--- src/rtl/tx_hex_arbiter.sv ---
`default_nettype none
// ============================================================================
//  Module   : tx_hex_arbiter
//  Brief    : Two-requester arbiter that prints an accepted 32-bit word as
//             eight uppercase ASCII hex characters (optionally followed by
//             CR LF) over a valid/ready byte stream to a UART transmitter.
//  Revision : 1.0 - initial release
// ============================================================================
module tx_hex_arbiter #(
  parameter int PRIO_RR = 1,  // 1 = round-robin on ties, 0 = requester 0 wins
  parameter int TERM    = 1   // 1 = append CR LF after the hex digits
) (
  input  logic        clk,
  input  logic        rst,
  input  logic        req0_vld,
  input  logic [31:0] req0_data,
  output logic        req0_rdy,
  input  logic        req1_vld,
  input  logic [31:0] req1_data,
  output logic        req1_rdy,
  output logic [7:0]  d_tx,
  output logic        vld_tx,
  input  logic        rdy_tx,
  output logic        busy,
  output logic        grant
);

  localparam logic [0:0] c_IDLE     = 1'b0;
  localparam logic [0:0] c_SEND     = 1'b1;
  localparam logic [3:0] c_LAST_IDX = (TERM != 0) ? 4'd9 : 4'd7;

  logic [0:0]  r_state;
  logic [3:0]  r_idx;
  logic [31:0] r_data;
  logic        r_grant;
  logic        r_last_grant;

  logic        w_idle;
  logic        w_win;
  logic        w_accept;
  logic        w_last;
  logic [3:0]  w_nib;
  logic [7:0]  w_char;

  assign w_idle = (r_state == c_IDLE);

  // Pick the winner among the valid requesters; on a tie round-robin
  // favours whoever did not own the previous word.
  always_comb begin
    w_win = 1'b0;
    if (req0_vld && req1_vld) begin
      w_win = (PRIO_RR != 0) ? ~r_last_grant : 1'b0;
    end else if (req1_vld) begin
      w_win = 1'b1;
    end
  end

  // Ready is only offered in IDLE, only to the winner, and never in reset.
  assign req0_rdy = w_idle & ~rst & req0_vld & ~w_win;
  assign req1_rdy = w_idle & ~rst & req1_vld &  w_win;
  assign w_accept = req0_rdy | req1_rdy;

  assign w_last = (r_idx == c_LAST_IDX);

  // Select the character for the current index: nibbles MSB first, then CR LF.
  always_comb begin
    w_nib  = r_data[{~r_idx[2:0], 2'b00} +: 4];
    w_char = (w_nib < 4'd10) ? (8'h30 + {4'h0, w_nib})
                             : (8'h37 + {4'h0, w_nib});
    if (r_idx == 4'd8) begin
      w_char = 8'h0D;
    end else if (r_idx == 4'd9) begin
      w_char = 8'h0A;
    end
  end

  assign busy   = (r_state == c_SEND);
  assign vld_tx = busy;
  assign d_tx   = busy ? w_char : 8'h00;
  assign grant  = r_grant;

  // Word capture on acceptance and character sequencing while sending.
  always_ff @(posedge clk) begin
    if (rst) begin
      r_state      <= c_IDLE;
      r_idx        <= 4'd0;
      r_data       <= 32'h0;
      r_grant      <= 1'b0;
      r_last_grant <= 1'b1;
    end else if (r_state == c_IDLE) begin
      if (w_accept) begin
        r_data  <= w_win ? req1_data : req0_data;
        r_grant <= w_win;
        r_idx   <= 4'd0;
        r_state <= c_SEND;
      end
    end else begin
      if (rdy_tx) begin
        if (w_last) begin
          r_state      <= c_IDLE;
          r_idx        <= 4'd0;
          r_last_grant <= r_grant;
        end else begin
          r_idx <= r_idx + 4'd1;
        end
      end
    end
  end

endmodule
`default_nettype wire

--- config.mk ---
export PLATFORM = asap7
export DESIGN_NAME = tx_hex_arbiter
export DESIGN_NICKNAME = d
export VERILOG_FILES = /design/src/rtl/tx_hex_arbiter.sv
export SDC_FILE = /design/constraint.sdc
export NUM_CORES = 1
export LEC_CHECK = 0
export BUFFER_PORTS_ARGS = -buffer_cell BUFx4_ASAP7_75t_R
export CAP_MARGIN = 20
export CORE_UTILIZATION = 35
export CORNER = WC
export DETAILED_ROUTE_END_ITERATION = 16
export GPL_ROUTABILITY_DRIVEN = 0
export HOLD_SLACK_MARGIN = 10.0
export SLEW_MARGIN = 20
export SYNTH_ARGS = -nofsm -noshare
export SYNTH_HDL_FRONTEND = slang
export SYNTH_SLANG_ARGS = --single-unit
--- constraint.sdc ---
# times in ps, capacitances in fF
create_clock -name clk -period 800 [get_ports clk]
set_input_delay 160 -clock clk [delete_from_list [all_inputs] [get_ports clk]]
set_output_delay 160 -clock clk [all_outputs]
set_load 5 [all_outputs]
==> results.toml, run 1 <==
[outcome]
status = "finished, final reports clean"

[logic_synthesis]
netlist.area_leader.share_pct = 28.5
synth_area_um2 = 39.9
synth_xor_area_share_pct = 0.840
synthCells = 341
ys_types = 30
synthAdderAreaFrac_pct = 0
synth.net_count = 410
synth-compound-area-share_pct = 28.4
yosysTopAreaCell = "DFFHQNx1"
avgSynthCellArea_um2 = 0.117
synth_comb_area_leader = "compound AO/OA/AOI/OAI gates"
synth_seq_area_share_pct = 28.5
synth_seq_cells = 39
synthSimpleGateAreaFrac_pct = 26.8
synthTopCellsByArea = "DFFHQNx1, NAND2x1, OA211x2"
ys_warn_count = 1

[detailed_routing]
viasPerCell = 6.23
wl_per_cell_um = 1.70
postRouteAntennaNets = 0
routed_wl_um = 762
drc = 0
vias = 2799
dr.first_iter.drc_count = 82
dr.pass1.iters = 5

[clock_network]
clock-root-buffer = "BUFx4"
cts_tree = "built"
clkTransAtPathRegs_ps = 37
clockBufferDepth = 2
cts_buffers = 5
cts.sinks = 39
cts_hold_buf = 0
htreeDepth = 2
cts_resized = 0
postCtsSetupBuffers = 0
clkLatencyLatePin_ps = 81

[sta]
fmax_mhz = 1300
relSlewSlack_pct = 39.5
finalCritPeriodShare_pct = 96.3
hold_viol = 0
report.final.slew_viol_count = 0
final.setup.tns_ps = 0
fin_worst_skew_ps = 4.88
finalCriticalPeriod_ps = 771
worst_pin_slew_ps = 194
finalWorstSetupSlack_ps = 29.5
finalSetupViolations = 0
rsz0062_at_grt = "false"

[cells_and_area]
nNetsFinal = 439
n_fill_cell = 621
stdcell_area_um2 = 46.4
antennaDiodeCount = 0
layout-drive-gt1-share_pct = 52.0
final_core_util_pct = 41.4
synthToLayoutAreaGrowth_pct = 16.3

[min_path]
min_from = "rst"
whs_path_depth = 2
hold_end = "busy"
hp-class = "primary input to flop"

[worst_setup_path]
r2r-end = "r_data[9]"
crit_arrival_ps = 611
critPathRequiredTime_ps = 640
r2r_setup_slack_ps = 282
worstPathMaxFanout = 25
cp-end-kind = "output port"
r2r.worst_path.cells = 4
rr_startpoint = "busy"
crit_type = "flop to output port"
start_kind = "flop"

[grt]
grt_pass1_wl_mm = 1.25
grt_use_total_pct = 5.80
grt_max_degree = 55
overflow = 0
grt_pass1_vias = 2909

[place]
port_buffers = 80
dpl.hpwl_um = 587
place_area_um2 = 45.2
dp_slack_ps = 125

[power_and_ir_drop]
leakagePower_uw = 0.602
powerDensity_nw_per_um2 = 2730
ir_drop_mv = 1.51
total_power_uw = 127

[floorplanning]
die_x_um = 12.7
ioPinCount = 82
core_um2 = 112
die_area_um2 = 161
start_util_pct = 35.6
die_h_um = 12.7
core.rowCount = 39

[job]
cap_violations = 0
[layer usage]
metal | vias to the layer above | share of wire [%] | global-route usage (%) | wire [um]
M5 | 3 | 6.4 | 2.76 | 49
M1 | 1187 | - | - | -
M7 | - | 0 | 0 | 0
M3 | 129 | 46 | 11.0 | 352
M4 | 53 | 6.8 | 2.26 | 52
M6 | 0 | 0.13 | 0 | 1
M2 | 1427 | 40 | 12.5 | 306
[logic make-up after synthesis]
group | Yosys count
buffers and inverters | 76
AOI/OAI and AO/OA | 102
and+or+nand+nor | 121
xor gates and xnor gates | 2
DFF | 39
other | 1
[through the flow]
| step | std cells | hold WS, ps |
|---|---|---|
| 3_5_place_dp | 441 | 124 |
| 2_1_floorplan | 341 | 119 |
| 6_report | 449 | 103 |
| 5_1_grt | 449 | 102 |
| 4_1_cts | 449 | 103 |
| 3_3_place_gp | 441 | 124 |
[power by group]
part           internal (uW)  switching (uW)  leakage (uW)
Clock                   21.1            16.2        0.0218
Combinational           20.7            14.6         0.472
Sequential              50.0            3.68         0.108
[how the worst max path moves through the flow]
stage                        start  endpoint  slack, ps  depth (start not counted)
after floorplan           r_idx[0]   d_tx[5]        203                          8
after global placement    r_idx[0]   d_tx[0]        133                          7
after detailed placement  r_idx[0]   d_tx[0]        125                          7
after CTS                 r_idx[0]   d_tx[0]         28                          7
after global routing      r_idx[0]   d_tx[0]          8                          7
final                     r_idx[0]   d_tx[0]         29                          7
[Yosys cell counts]
cell and count:
AO221x1 2, INVx1 13, XNOR2x1 1, OA21x2 8, AOI221x1 2, AND4x1 2, AND2x2 44, OAI21x1 1
NOR2x1 7, AND3x1 6, INVx2 1, BUFx6f 2, OR3x1 3, OR2x2 1, TIELOx1 1, OA31x2 2
BUFx3 2, AOI211x1 1, DFFHQNx1 39, AND5x1 1, AO21x1 37, BUFx12f 4, BUFx2 53, OA211x2 39
OR4x1 3, NAND2x1 54, XNOR2x2 1, AO33x2 4, AOI21x1 6, INVx8 1
[placed cells by master, fill, tap and decap left out, drive strengths merged, types with 7 or more instances in the layout]
cell	synthesis	routed
OA211	39	39
NAND2	54	54
NOR2	7	7
AO21	37	37
OA21	8	8
INV	15	16
AND2	44	44
BUF	61	90
DFFHQN	39	39
[worst max-delay path, stage by stage (launching register included)]
cell and delay, ps:
DFFHQNx2 173, INVx8 52, NAND2x1 31, AO33x2 51, AOI221x1 45, OR4x1 68
OA211x2 55, BUFx4 49
[flip-flops by register name (all words and copies together), names as in the netlist]
| name | cells |
|---|---|
| r_data | 32 |
| r_idx | 4 |
| grant | 1 |
| r_last_grant | 1 |
| busy | 1 |
[layout make-up]
cell class | instances | area (um2) | share of cell area, %
Clock inverter | 1 | 0.102 | 0.220
Multi-Input combinational cell | 225 | 22.3 | 48.1
Sequential cell | 39 | 11.4 | 24.5
Clock buffer | 7 | 1.06 | 2.29
Tie cell | 1 | 0.0437 | 0.0943
Tap cell | 78 | 2.27 | 4.90
Inverter | 15 | 0.773 | 1.67
Timing Repair Buffer | 83 | 8.43 | 18.2
Power figures use the tool's default switching activity.
==> run 2: changes to the inputs <==
==> constraint.sdc (replaced) <==
# times in ps, capacitances in fF
create_clock -name clk -period 960 [get_ports clk]
set_input_delay 192 -clock clk [delete_from_list [all_inputs] [get_ports clk]]
set_output_delay 192 -clock clk [all_outputs]
set_load 5 [all_outputs]
==> run 2 against run 1 <==
Against the previous run:
- final cell count unchanged
- clock skew up 0.20 ps
- sequential power down 17%
- non-clock buffer count unchanged
==> results.toml, run 2 (same netlist as run 1, synthesis figures left out) <==
[outcome]
status = "finished, final reports clean"

[place]
dp_slack_ps = 254
port_buffers = 80
dpl.hpwl_um = 588

[worst_setup_path]
crit_type = "flop to output port"
critical-path-max-stage-delay_ps = 173
cp-end-kind = "output port"
path_cells = "INVx8 > NAND2x1 > AO33x2 > AOI221x1 > OR4x1 > OA211x2 > BUFx4"
start_kind = "flop"
crit_path_top_delay_cell = "DFFHQNx2"
crit_arrival_ps = 614
worstPathMaxFanout = 25
critPathRequiredTime_ps = 768
r2r.worst_path.cells = 4

[floorplanning]
ioPinCount = 82
die_x_um = 12.7
die_h_um = 12.7
core_um2 = 112
die_area_um2 = 161
core.rowCount = 39
start_util_pct = 35.6

[sta]
finalCriticalPeriod_ps = 806
fmax_mhz = 1240
finalWorstSetupSlack_ps = 154
fin_worst_skew_ps = 5.08
finalCritPeriodShare_pct = 83.9
worst_pin_slew_ps = 240
relSlewSlack_pct = 25.1
hold_viol = 0
report.final.slew_viol_count = 0
final.setup.tns_ps = 0
rsz0062_at_grt = "false"
finalSetupViolations = 0

[clock_network]
cts_tree = "built"
clock-root-buffer = "BUFx4"
htreeDepth = 2
cts_resized = 0
clockBufferDepth = 2
clkLatencyLatePin_ps = 81
clkTransAtPathRegs_ps = 36
cts_buffers = 5
cts.sinks = 39
postCtsSetupBuffers = 0
cts_hold_buf = 0

[power_and_ir_drop]
powerDensity_nw_per_um2 = 2170
leakagePower_uw = 0.595
ir_drop_mv = 0.868

[grt]
overflow = 0
grt_pass1_wl_mm = 1.26
grt_pass1_vias = 2906
grt_use_total_pct = 5.82
grt_max_degree = 55

[cells_and_area]
largest_reg_flops = 32
nNetsFinal = 439
regMostFlops = "r_data"
antennaDiodeCount = 0
reg_top3 = "r_data x32, r_idx x4"
final_cell_mix = "BUFx4, NAND2x1, AND2x2"
final_common_cell = "BUFx4"
synthToLayoutAreaGrowth_pct = 15.6
layout-drive-gt1-share_pct = 52.0

[detailed_routing]
postRouteAntennaNets = 0
vias = 2825
routed_wl_um = 755
drc = 0
dr.pass1.iters = 4
viasPerCell = 6.29
dr.first_iter.drc_count = 82
wl_per_cell_um = 1.68

[min_path]
hp-class = "flop to flop"
whs_path_depth = 2

[job]
cap_violations = 0
-- run 2: cell count changes in the layout (fill, tap and decap cells not counted) --
| cell | before | now |
|---|---|---|
| INVx3 | 0 | 1 |
| BUFx5 | 1 | 0 |
| INVx5 | 1 | 0 |
| BUFx10 | 0 | 1 |
| BUFx24 | 1 | 0 |
| BUFx3 | 0 | 1 |
-- run 2: worst paths after layout --
| kind | startpoint | to | slack [ps] |
|---|---|---|---|
| max | r_idx[0] | d_tx[0] | 154 |
| max reg2reg | busy | r_data[9] | 408 |
| min reg2reg | r_data[20] | r_data[20] | 124 |
| min | r_data[20] | r_data[20] | 124 |
-- run 2: metrics by stage --
stage,hold WS (ps),std cells,power (uW),utilization (%),area [um2]
6_report,124,449,100,41.2,46.1
5_1_grt,128,449,103,41.2,46.1
2_1_floorplan,119,341,71.5,-,39.9
4_1_cts,124,449,101,41.2,46.1
3_5_place_dp,123,441,76.5,40.4,45.2
3_3_place_gp,124,441,76.4,40.4,45.2
-- run 2: where the power goes --
group          internal, uW  total, uW  switching, uW  leakage [uW]
combinational          17.4       29.9           12.1         0.471
clock                  12.6       25.3           12.7        0.0154
sequential             41.7       44.9           3.11         0.108
total                  71.7        100           27.9         0.595
-- run 2: cell type report --
type                    instances  area [um2]
inverters                      15       0.773
clock buffers                   7       0.831
flip-flops and latches         39        11.4
clock inverters                 1      0.0729
tie cells                       1      0.0437
repair buffers                 83        8.40
multi-input cells             225        22.3
well taps                      78        2.27
fillers                       600        65.9
-- run 2: critical path: cells and delay by family, from the launching register on --
kind                   cells  cell delay [ps]
buffers and inverters      2              101
AOI/OAI and AO/OA          3              150
DFF                        1              173
and+or+nand+nor            2               98
-- run 2: layer usage --
layer,global-route usage (%),wire length [um]
M6,0,0
M7,0,0
M3,10.8,346
M5,2.53,42
M4,2.38,58
M2,12.9,307
==> run 3: changes to the inputs <==
==> constraint.sdc (replaced) <==
# times in ps, capacitances in fF
create_clock -name clk -period 780 [get_ports clk]
set_input_delay 156 -clock clk [delete_from_list [all_inputs] [get_ports clk]]
set_output_delay 156 -clock clk [all_outputs]
set_load 5 [all_outputs]
==> run 3 against run 2 <==
Against the previous run:
- final cell count is the same
- critical path depth unchanged
- die area unchanged
- highest routed layer unchanged
- register-to-register slack worse by 150 ps
- setup slack worse by 130 ps
- wire length is 0.93% higher
- combinational power grew 23%
- sequential cell count is the same
- worst hold slack lost 25 ps
==> results.toml, run 3 (same netlist as run 1, synthesis figures left out) <==
[min_path]
hp-class = "primary input to flop"
min_from = "rst"

[detailed_routing]
viasPerCell = 6.19
wl_per_cell_um = 1.70
drc = 0
routed_wl_um = 762
vias = 2781
dr.first_iter.drc_count = 82
postRouteAntennaNets = 0
dr.pass1.iters = 4

[floorplanning]
die_h_um = 12.7
die_area_um2 = 161
start_util_pct = 35.6
core.rowCount = 39
die_x_um = 12.7
ioPinCount = 82
core_um2 = 112

[cells_and_area]
largest_reg_flops = 32
nNetsFinal = 439
stdcell_area_um2 = 46.4
reg_top3 = "r_data x32, r_idx x4"
regMostFlops = "r_data"
layout-drive-gt1-share_pct = 52.0
final_common_cell = "BUFx4"
synthToLayoutAreaGrowth_pct = 16.3
antennaDiodeCount = 0
final_cell_mix = "BUFx4, NAND2x1, AND2x2"

[sta]
fmax_mhz = 1320
worst_pin_slew_ps = 183
hold_viol = 0
finalWorstSetupSlack_ps = 24.7
fin_worst_skew_ps = 4.86
report.final.slew_viol_count = 0
relSlewSlack_pct = 42.7
finalSetupViolations = 0
rsz0062_at_grt = "false"
final.setup.tns_ps = 0
finalCritPeriodShare_pct = 96.8
finalCriticalPeriod_ps = 755

[worst_setup_path]
path_cells = "NAND2x1 > OA211x2 > OR3x1 > AOI211x1 > OR4x1 > OA211x2 > BUFx4"
cpMostUsedCell = "OA211x2"
rr_startpoint = "busy"
critical-path-max-stage-delay_ps = 177
crit_arrival_ps = 599
crit_start = "r_idx[0]"
cp-end-kind = "output port"
start_kind = "flop"
crit_type = "flop to output port"
critPathRequiredTime_ps = 624
worstPathMaxFanout = 25
crit_path_top_delay_cell = "DFFHQNx3"

[power_and_ir_drop]
total_power_uw = 130
leakagePower_uw = 0.603
ir_drop_mv = 1.55
powerDensity_nw_per_um2 = 2800

[grt]
grt_pass1_vias = 2909
overflow = 0
grt_pass1_wl_mm = 1.25
grt_max_degree = 55
grt_use_total_pct = 5.80

[place]
dpl.hpwl_um = 587
port_buffers = 80
dp_slack_ps = 109
place_area_um2 = 45.2

[clock_network]
cts.sinks = 39
cts_buffers = 5
cts_hold_buf = 0
postCtsSetupBuffers = 0
cts_tree = "built"
clkTransAtPathRegs_ps = 37
cts_resized = 0
clkLatencyLatePin_ps = 81
clockBufferDepth = 2
clock-root-buffer = "BUFx4"
htreeDepth = 2

[job]
cap_violations = 0

[outcome]
status = "finished, final reports clean"
==> run 3: cell types whose count changed in the layout (fill, tap and decap cells not counted) <==
| cell | change |
|---|---|
| BUFx10 | -1 |
| BUFx24 | +1 |
| BUFx3 | -1 |
| BUFx5 | +1 |
| DFFHQNx2 | -1 |
| DFFHQNx3 | +1 |
| INVx3 | -1 |
| INVx5 | +1 |
==> run 3: area by class of cell <==
type	count	area (um2)
Inverter	15	0.773
Tap cell	78	2.27
Fill cell	622	65.6
Sequential cell	39	11.4
Multi-Input combinational cell	225	22.3
Clock buffer	7	1.06
Timing Repair Buffer	83	8.43
Tie cell	1	0.0437
Clock inverter	1	0.102
==> run 3: worst paths after layout <==
check	end	slack [ps]	cells after the start
max reg2reg	r_data[9]	262	4
max	d_tx[0]	25	7
min reg2reg	r_data[20]	124	2
min	busy	99	2
==> run 3: metrics by stage <==
stage | hold WS, ps | instances | util [%]
after floorplan | 119 | 341 | -
after global placement | 124 | 441 | 40.4
after detailed placement | 124 | 441 | 40.4
after CTS | 98.6 | 449 | 41.4
after global routing | 97.7 | 449 | 41.4
final | 99.3 | 449 | 41.4
==> run 3: critical path: cells and delay by family, from the launching register on <==
family,cells,cell delay (ps)
AO/OA/AOI/OAI,3,150
buffers and inverters,1,49
flip-flops,1,177
AND/OR/NAND/NOR,3,137
==> run 3: per-layer routing <==
layer	up-vias	track usage, %	wire (um)
M5	0	2.76	47
M2	1431	12.5	310
M6	0	0	0
M7	-	0	0
M4	51	2.26	50
M3	112	11.0	354
M1	1187	-	-
==> run 3: report_power, final <==
group	leakage, uW	switching, uW	internal (uW)
combinational	0.472	15.0	21.2
sequential	0.109	3.78	51.4
clock	0.0218	16.6	21.6
total	0.603	35.3	94.2
